<file path="src/rtl/memory_regfile_pkg.sv">
// Shared constants and the select-width helper for the small register-file memory.
// Imported by the word register and the top level.
package memory_regfile_pkg;

  localparam int DEFAULT_WIDTH = 16;
  localparam int DEFAULT_DEPTH = 2;

  // A 2-word store still needs one select bit, so clamp the width to at least 1.
  function automatic int sel_width(input int depth);
    return (depth > 2) ? $clog2(depth) : 1;
  endfunction

endpackage

</file>
<file path="src/rtl/memory_word_reg.sv">
// One storage word: WIDTH-bit register with synchronous reset and a load enable.
// Reset wins over load.
module memory_word_reg
  import memory_regfile_pkg::*;
#(
  parameter int WIDTH = DEFAULT_WIDTH
) (
  input  logic             clk,
  input  logic             rst,
  input  logic             load_i,
  input  logic [WIDTH-1:0] data_i,
  output logic [WIDTH-1:0] data_o
);

  logic [WIDTH-1:0] data_d;
  logic [WIDTH-1:0] data_q;

  always_comb begin
    data_d = data_q;
    if (load_i) begin
      data_d = data_i;
    end
  end

  always_ff @(posedge clk) begin
    if (rst) begin
      data_q <= '0;
    end else begin
      data_q <= data_d;
    end
  end

  assign data_o = data_q;

endmodule

</file>
<file path="src/rtl/memory_regfile.sv">
// DEPTH x WIDTH register file: one write port and one combinational read port sharing sel.
// Out-of-range selects (non-power-of-two DEPTH) ignore writes and read as zero.
module memory_regfile
  import memory_regfile_pkg::*;
#(
  parameter int WIDTH = DEFAULT_WIDTH,
  parameter int DEPTH = DEFAULT_DEPTH,
  parameter int SEL_W = sel_width(DEPTH)
) (
  input  logic             clk,
  input  logic             rst,
  input  logic [SEL_W-1:0] sel,
  input  logic             write,
  input  logic [WIDTH-1:0] dataIn,
  output logic [WIDTH-1:0] dataOut
);

  logic             in_range;
  logic [DEPTH-1:0] load_en;
  logic [WIDTH-1:0] word_q [DEPTH];

  assign in_range = (32'(sel) < 32'(DEPTH));

  generate
    for (genvar gi = 0; gi < DEPTH; gi++) begin : g_word
      assign load_en[gi] = write && in_range && (sel == SEL_W'(gi));

      memory_word_reg #(
        .WIDTH(WIDTH)
      ) u_word (
        .clk   (clk),
        .rst   (rst),
        .load_i(load_en[gi]),
        .data_i(dataIn),
        .data_o(word_q[gi])
      );
    end
  endgenerate

  // No match leaves the zero default, which covers out-of-range selects.
  always_comb begin
    dataOut = '0;
    for (int i = 0; i < DEPTH; i++) begin
      if (sel == SEL_W'(i)) begin
        dataOut = word_q[i];
      end
    end
  end

  // An unknown select or enable would otherwise fall through the decode as a silent no-op.
  a_ctrl_known: assert property (@(posedge clk) disable iff (rst) !$isunknown({sel, write}));

endmodule

</file>
<file path="config.mk">
export PLATFORM = asap7
export DESIGN_NAME = memory_regfile
export DESIGN_NICKNAME = d
export VERILOG_FILES = /design/src/rtl/memory_regfile_pkg.sv /design/src/rtl/memory_word_reg.sv /design/src/rtl/memory_regfile.sv
export SDC_FILE = /design/constraint.sdc
export NUM_CORES = 1
export LEC_CHECK = 0
export ABC_AREA = 1
export CAP_MARGIN = 20
export CORE_UTILIZATION = 39
export CORNER = WC
export DETAILED_ROUTE_END_ITERATION = 7
export DONT_BUFFER_PORTS = 1
export PLACE_DENSITY = 0.68
export SYNTH_ARGS = -nofsm -noshare
export SYNTH_HDL_FRONTEND = slang
export SYNTH_SLANG_ARGS = --single-unit
</file>
<file path="constraint.sdc">
# times in ps, capacitances in fF
create_clock -name clk -period 220 [get_ports clk]
set_input_delay 11 -clock clk [delete_from_list [all_inputs] [get_ports clk]]
set_output_delay 11 -clock clk [all_outputs]
set_load 5 [all_outputs]
</file>
==> results.py, run 1 <==
metrics = {
    "clock_network": {
        "htreeDepth": 2,
        "path_clk_slew_ps": 57,
        "clock_sinks": 32,
        "cts_tree": "built",
        "cts_buffers": 5,
        "root_buffer": "BUFx2",
        "insertion_delay_ps": 78,
        "cts_buffer_depth": 2,
    },
    "timing": {
        "fin_crit_ps": 263,
        "setup_viol": 17,
        "finalHoldViolations": 0,
        "tightest_slew_ps": 150,
        "rsz0062_at_grt": "yes",
        "finClkSkew_ps": 0,
        "fmax_mhz": 3810,
        "slew_violations": 0,
        "post-route-period-util_pct": 119,
        "tns_ps": -630,
        "relSlewSlack_pct": 53.1,
        "setup_ws_ps": -42.5,
        "hold_slack_ps": 4.65,
    },
    "die": {
        "coreArea_um2": 75.1,
        "rows": 32,
        "start_util_pct": 39.5,
        "fp.dieH_um": 10.7,
        "ioPinCount": 36,
        "die_w_um": 10.7,
        "die_area_um2": 115,
    },
    "final_layout": {
        "final_nets": 330,
        "largest_register_ffs": 32,
        "drive_above_1_share_pct": 43.7,
        "area_growth_pct": 28.0,
        "diodes": 0,
        "fin_area_um2": 38.0,
        "n_fill_cell": 386,
    },
    "yosys": {
        "synth_cell_types": 12,
        "avgSynthCellArea_um2": 0.137,
        "yosys.area.top_type": "DFFHQNx1",
        "async_flop_share_pct": 0,
        "synth_ff_type": "DFFHQNx1",
        "yosys_warnings": 1,
        "ys_ff_latch": 32,
        "synth_area_leaders": "DFFHQNx1 (31%), AOI21x1 (19%), NAND3x1 (17%)",
        "synth_nets": 236,
        "ys_seq_area_share_pct": 31.4,
        "syn_area_um2": 29.7,
        "synth_top_area_share_pct": 31.4,
        "netlist_top_cells_count": "AOI21x1 (48), DFFHQNx1 (32), INVx1 (32), NAND3x1 (32)",
        "post-synth-top-count-cell": "AOI21x1",
        "synth_cells": 216,
    },
    "worst_setup_path": {
        "crit_required_ps": 209,
        "arrival_ps": 252,
        "r2r_cells": 5,
        "critPathKind": "reg2out",
        "endpoint_kind": "primary output",
        "startpoint_type": "register",
        "path_max_fanout": 2,
    },
    "power": {
        "ir_drop_mv": 4.20,
        "pwr_density_cell_mw_per_mm2": 9160,
        "p_leak_nw": 447,
    },
    "global_routing": {
        "grt_use_total_pct": 5.86,
        "grt_pass1_vias": 1897,
        "grt_max_degree": 50,
        "overflow": 0,
        "grt_pass1_wl_um": 846,
    },
    "placement": {
        "dp_hpwl_um": 294,
        "place_area_um2": 28.6,
        "port_buffers": 0,
        "gp_congestion": 0.503,
    },
    "routing": {
        "drtAntennaViolNets": 0,
        "drc": 0,
        "vias": 2114,
        "first_iter_violations": 40,
        "route.detailed.vias_per_inst": 5.64,
        "first_pass_iters": 2,
        "wire_per_inst_um": 1.50,
        "drt_wl_total_um": 563,
    },
    "job": {
        "drv_cap": 0,
    },
    "hold_path": {
        "hp-class": "in2reg",
        "holdPathStages": 4,
    },
    "outcome": {
        "violations": "negative setup slack",
        "status": "complete, but fails checks",
    },
}
==> what timing repair did <==
action / 4_1_cts / 5_1_grt
setup endpoints to repair: 16 / 18
endpoints found under the hold margin: 32 / 32
setup buffers: 14 / 2
hold buffers: 65 / 26
cloned: 0 / 0
pin swaps: 16 / 1
==> path summary, 6_finish.rpt <==
kind                                                                from                                       end  slack, ps
worst max-delay path             g_word[1].u_word.data_o[4]$_SDFFE_PP0P_                                dataOut[4]        -43
worst min-delay path                                                 rst  g_word[0].u_word.data_o[10]$_SDFFE_PP0P_          5
worst max register to register  g_word[1].u_word.data_o[12]$_SDFFE_PP0P_  g_word[1].u_word.data_o[12]$_SDFFE_PP0P_        -12
worst min register to register  g_word[0].u_word.data_o[10]$_SDFFE_PP0P_  g_word[0].u_word.data_o[10]$_SDFFE_PP0P_        115
==> where the power goes <==
group / switching, mW / internal [mW]
registers: 0.00293 / 0.142
logic: 0.0466 / 0.0322
clock network: 0.0529 / 0.0703
total: 0.102 / 0.245
==> critical path, cell delays in order, from the launching register on <==
cell and delay, ps:
DFFHQNx1 96, NOR2x1 21, AO21x2 55
==> area by class of cell <==
class                      instances  area [µm²]  share of cell area (%)
tap                               64        1.87                    4.91
multi-input combinational        128        15.6                    41.2
clock inverter                     1      0.0729                   0.192
clock buffer                       7        1.01                    2.65
timing repair buffer             109        8.49                    22.3
inverter                          34        1.59                    4.18
sequential                        32        9.33                    24.6
==> placed cells by master, fill, tap and decap left out, drive strengths merged <==
cell and count:
AOI21 48, OAI21 16, INV 35, DFFHQN 32, NOR2 16, AO21 16
BUF 116, NAND3 32
==> cells by family after synthesis <==
| family | share of synthesized area (%) |
|---|---|
| AO/OA/AOI/OAI | 29.9 |
| flip-flops | 31.4 |
| buffers and inverters | 16.7 |
| AND/OR/NAND/NOR | 22.0 |
==> per-layer routing <==
metal  wire (µm)  global-route usage (%)  up-vias
M2           222                    12.4     1126
M3           281                    11.8       75
M7             0                       0        -
M1             -                       -      891
M4            40                    2.56       22
M5            19                    1.91        0
M6             0                       0        0
==> metrics by stage <==
stage               power, mW  cells  utilization [%]  worst slack [ps]
finish                  0.348    375             50.6             -42.5
global route            0.359    375             50.6             -53.9
CTS                     0.337    348             47.7             -47.2
detailed placement      0.189    261             38.1              30.3
global placement        0.189    261             38.1              34.0
floorplan               0.211    216                -              43.2
(Power assumes the default switching activity.)
==> run 2, diff against run 1 <==
Settings changed: CELL_PAD_IN_SITES_DETAIL_PLACEMENT set to 1, CELL_PAD_IN_SITES_GLOBAL_PLACEMENT set to 1, PLACE_DENSITY 0.68 to 0.78, SKIP_CTS_REPAIR_TIMING set to 1.
==> run 2 against run 1 <==
  * Largest cell class unchanged
  * Largest power group unchanged
  * Setup slack gained 4.2 ps
  * The flow finishes with violations (negative hold slack, negative setup slack)
  * First-iteration DRC count shrank 38%
  * Non-clock buffer count shrank 25
  * Critical endpoint is now dataOut[15]
  * Highest routed layer unchanged
  * Die area is the same
  * Via count shrank 6.0%
  * Worst hold slack lost 58 ps
  * Clock skew is the same
==> results.py, run 2 (synthesis gave the netlist of run 1 again) <==
metrics = {
    "power": {
        "ir_drop_mv": 2.25,
        "pwr_density_cell_mw_per_mm2": 8140,
        "p_leak_nw": 406,
        "switching_power_mw": 0.0881,
        "clkPwrFrac_pct": 26.4,
        "combPwrFrac_pct": 23.4,
        "p_sw_share_pct": 30.4,
        "seq_power_share_pct": 50.2,
        "p_int_mw": 0.202,
    },
    "die": {
        "die_w_um": 10.7,
        "start_util_pct": 39.5,
        "ioPinCount": 36,
        "rows": 32,
        "die_area_um2": 115,
        "coreArea_um2": 75.1,
        "fp.dieH_um": 10.7,
    },
    "worst_setup_path": {
        "endpoint_kind": "primary output",
        "crit_required_ps": 209,
        "arrival_ps": 247,
        "path_max_fanout": 2,
        "startpoint_type": "register",
        "critPathKind": "reg2out",
    },
    "timing": {
        "tightest_slew_ps": 142,
        "rsz0062_at_grt": "yes",
        "finalHoldViolations": 31,
        "fin_crit_ps": 258,
        "finClkSkew_ps": 0,
        "setup_viol": 16,
        "fmax_mhz": 3870,
        "relSlewSlack_pct": 55.7,
        "post-route-period-util_pct": 117,
        "slew_violations": 0,
        "setup_ws_ps": -38.3,
        "hold_slack_ps": -52.9,
        "tns_ps": -531,
    },
    "final_layout": {
        "diodes": 0,
        "stdcell_count": 350,
        "final_cell_mix": "BUFx2 (85), AOI21x1 (48), INVx1 (32), NAND3x1 (32), DFFHQNx1 (32)",
        "largest_register_ffs": 32,
        "area_growth_pct": 20.1,
        "final_nets": 305,
        "fin_util_pct": 47.5,
        "drive_above_1_share_pct": 38.5,
        "final_common_cell": "BUFx2",
    },
    "global_routing": {
        "grt_pass1_vias": 1650,
        "grt_max_degree": 50,
        "overflow": 0,
        "grt_pass1_wl_um": 754,
        "grt_use_total_pct": 5.26,
    },
    "clock_network": {
        "root_buffer": "BUFx2",
        "clock_sinks": 32,
        "cts_tree": "built",
        "cts_buffers": 5,
        "path_clk_slew_ps": 48,
        "insertion_delay_ps": 74,
        "htreeDepth": 2,
        "cts_buffer_depth": 2,
    },
    "routing": {
        "wire_per_inst_um": 1.53,
        "drtAntennaViolNets": 0,
        "top_layer_used": "M5",
        "first_pass_iters": 2,
        "drc": 0,
        "first_iter_violations": 25,
        "wl_m2_um": 200,
        "drt_wl_total_um": 537,
        "vias": 1988,
        "route.m4.wl_um": 31,
        "wl_m3_um": 285,
        "route.detailed.vias_per_inst": 5.68,
    },
    "placement": {
        "port_buffers": 0,
        "gp_congestion": 0.489,
        "dp_hpwl_um": 312,
        "dp_cells": 263,
    },
    "outcome": {
        "status": "complete, but fails checks",
        "violations": "negative hold slack, negative setup slack",
    },
    "hold_path": {
        "hp-class": "in2reg",
    },
    "job": {
        "drv_cap": 0,
    },
}
==> run 2: changes by cell type in the layout (fill, tap and decap cells not counted) <==
cell,delta
BUFx10,-1
BUFx2,-20
BUFx24,-1
BUFx3,-3
BUFx4f,+1
INVx1,+1
INVx2,-1
INVx3,-1
==> run 2: routing by layer <==
| metal | up-vias | GRT usage, % |
|---|---|---|
| M1 | 841 | - |
| M2 | 1070 | 10.4 |
| M3 | 55 | 10.5 |
| M4 | 22 | 2.49 |
| M5 | 0 | 2.36 |
| M6 | 0 | 0 |
| M7 | - | 0 |
==> run 2: per-stage QoR <==
| stage | total power, mW | cell area, µm² | worst slack (ps) | hold slack [ps] |
|---|---|---|---|---|
| 4_1_cts | 0.263 | 29.5 | -54.4 | -86.2 |
| 5_1_grt | 0.300 | 35.6 | -52.6 | -55.6 |
| 2_1_floorplan | 0.211 | 29.7 | 43.2 | 24.7 |
| 6_report | 0.290 | 35.6 | -38.3 | -52.9 |
| 3_3_place_gp | 0.190 | 28.8 | 35.9 | 5.37 |
| 3_5_place_dp | 0.190 | 28.8 | 32.4 | 5.50 |
==> run 2: area by class of cell <==
class / instances / area [µm²]
clock buffer: 8 / 0.627
fill: 521 / 39.5
inverter: 34 / 1.57
multi-input combinational: 128 / 15.6
sequential: 32 / 9.33
tap: 64 / 1.87
timing repair buffer: 84 / 6.62
==> run 2: path summary, 6_finish.rpt <==
path	start	slack, ps	depth (start not counted)	to
setup / recovery	g_word[1].u_word.data_o[15]$_SDFFE_PP0P_	-38	2	dataOut[15]
setup reg to reg	g_word[1].u_word.data_o[10]$_SDFFE_PP0P_	11	4	g_word[1].u_word.data_o[10]$_SDFFE_PP0P_
hold reg to reg	g_word[0].u_word.data_o[5]$_SDFFE_PP0P_	118	4	g_word[0].u_word.data_o[5]$_SDFFE_PP0P_
hold / removal	sel	-53	3	g_word[1].u_word.data_o[3]$_SDFFE_PP0P_
==> run 2: worst max-delay path, stage by stage, from the launching register on <==
cell and delay (ps):
DFFHQNx1 97, NOR2x1 21, AO21x2 55
==> run 2: power by group through the flow <==
stage                     Sequential, mW  Combinational [mW]  Clock (mW)
after detailed placement           0.152              0.0383           0
after CTS                          0.146              0.0383      0.0785
after global placement             0.152              0.0378           0
after floorplan                    0.151              0.0592           0
final                              0.146              0.0680      0.0766
after global routing               0.146              0.0716      0.0826
==> run 3, diff against run 2 <==
Settings changed: BUFFER_PORTS_ARGS set to -buffer_cell BUFx2_ASAP7_75t_R, DONT_BUFFER_PORTS 1 to not set, PLACE_DENSITY 0.78 to 0.84.
==> run 3 against run 2 <==
  * Via count rose by 4.0%
  * Largest cell class unchanged
  * Design area rose by 3.8%
  * Critical endpoint is now dataOut[4]
  * Setup slack got worse by 19 ps
  * Routed wire length rose by 5.0%
  * The flow finishes with violations (negative setup slack)
==> results.py, run 3 (synthesis gave the netlist of run 1 again) <==
metrics = {
    "routing": {
        "wire_per_inst_um": 1.55,
        "first_iter_violations": 61,
        "first_pass_iters": 2,
        "route.m4.wl_um": 27,
        "drt_wl_total_um": 564,
        "wl_m2_um": 231,
        "vias": 2068,
        "wl_m3_um": 282,
        "route.detailed.vias_per_inst": 5.70,
        "drtAntennaViolNets": 0,
        "drc": 0,
    },
    "clock_network": {
        "path_clk_slew_ps": 48,
        "clock_sinks": 32,
        "cts_buffer_depth": 2,
        "cts_buffers": 5,
        "insertion_delay_ps": 75,
        "htreeDepth": 2,
        "root_buffer": "BUFx2",
        "cts_tree": "built",
    },
    "timing": {
        "slew_violations": 0,
        "tightest_slew_ps": 75.3,
        "post-route-period-util_pct": 126,
        "relSlewSlack_pct": 76.5,
        "finClkSkew_ps": 0,
        "setup_ws_ps": -57.4,
        "finalHoldViolations": 0,
        "rsz0062_at_grt": "yes",
        "fin_crit_ps": 277,
        "setup_viol": 16,
        "fmax_mhz": 3600,
        "tns_ps": -846,
    },
    "die": {
        "rows": 32,
        "die_area_um2": 115,
        "start_util_pct": 39.5,
        "fp.dieH_um": 10.7,
        "die_w_um": 10.7,
        "ioPinCount": 36,
        "coreArea_um2": 75.1,
    },
    "global_routing": {
        "grt_use_total_pct": 5.71,
        "overflow": 0,
        "grt_max_degree": 18,
        "grt_pass1_vias": 1852,
        "grt_pass1_wl_um": 824,
    },
    "worst_setup_path": {
        "startpoint_type": "register",
        "r2r_cells": 4,
        "reg2reg_from": "g_word[1].u_word.data_o[15]$_SDFFE_PP0P_",
        "endpoint_kind": "primary output",
        "critPathKind": "reg2out",
        "startpoint": "g_word[1].u_word.data_o[4]$_SDFFE_PP0P_",
        "slowest_stage": "DFFHQNx1",
        "path_max_fanout": 2,
        "crit_chain": "NOR2x1 -> AO21x1 -> BUFx3",
        "max_stage_delay_ps": 97,
        "crit_required_ps": 209,
        "rr_endpoint": "g_word[1].u_word.data_o[15]$_SDFFE_PP0P_",
        "r2r_slack_ps": 13,
        "arrival_ps": 266,
    },
    "power": {
        "p_leak_nw": 428,
        "ir_drop_mv": 2.55,
        "pwr_density_cell_mw_per_mm2": 8180,
    },
    "placement": {
        "gp_congestion": 0.509,
        "port_buffers": 35,
        "dp_hpwl_um": 374,
        "place_area_um2": 32.7,
        "place_ws_ps": 13.5,
    },
    "job": {
        "drv_cap": 0,
    },
    "final_layout": {
        "area_growth_pct": 24.7,
        "final_cell_mix": "BUFx2 (70), AOI21x1 (48), INVx1 (32), NAND3x1 (32), DFFHQNx1 (32)",
        "final_common_cell": "BUFx2",
        "largest_register_ffs": 32,
        "diodes": 0,
        "fin_util_pct": 49.3,
        "drive_above_1_share_pct": 35.8,
        "final_nets": 319,
        "fin_area_um2": 37.0,
    },
    "hold_path": {
        "hp-class": "in2reg",
        "min_to": "g_word[0].u_word.data_o[3]$_SDFFE_PP0P_",
        "holdPathStages": 4,
        "hold_start": "write",
    },
    "outcome": {
        "violations": "negative setup slack",
        "status": "complete, but fails checks",
    },
}
run 3: changes by cell type in the layout (fill, tap and decap cells not counted):
| cell | delta |
|---|---|
| BUFx3 | +21 |
| BUFx6f | +5 |
| AO21x1 | +16 |
| BUFx2 | -15 |
| BUFx8 | -2 |
| AO21x2 | -16 |
| BUFx4f | +1 |
| BUFx5 | +3 |
run 3: cell type report:
cell class,count,area [µm²]
multi-input cells,128,15.4
inverters,34,1.57
flip-flops and latches,32,9.33
clock buffers,7,0.598
fillers,525,38.1
repair buffers,98,8.24
well taps,64,1.87
run 3: how the worst max path moves through the flow:
stage                        endpoint  slack [ps]
after floorplan            dataOut[0]          43
after global placement     dataOut[2]          14
after detailed placement   dataOut[2]          14
after CTS                 dataOut[15]         -72
after global routing      dataOut[11]         -71
final                      dataOut[4]         -57
run 3: per-layer routing:
layer	global-route usage [%]	up-vias	share of wire (%)
M4	2.34	23	4.8
M6	0	0	0
M2	12.1	1124	41
M1	-	868	-
M7	0	-	0
M5	2.14	0	3.9
M3	11.3	53	50
run 3: metrics by stage:
stage	power [mW]	hold slack (ps)	cells
6_report	0.303	4.40	363
5_1_grt	0.312	3.18	363
4_1_cts	0.292	-39.5	315
3_5_place_dp	0.221	51.5	308
3_3_place_gp	0.220	50.6	308
2_1_floorplan	0.211	24.7	216
run 3: where the power goes:
part | switching [mW] | leakage [nW] | total [mW] | internal, mW
clock network | 0.0443 | 8.49 | 0.0753 | 0.0310
registers | 0.00316 | 84.9 | 0.146 | 0.143
logic | 0.0474 | 335 | 0.0818 | 0.0340
run 3: critical path: cells and delay by family, from the launching register on:
family	cells	cell delay (ps)
compound gates	1	35
flops	1	97
buf+inv	1	35
simple gates	1	22
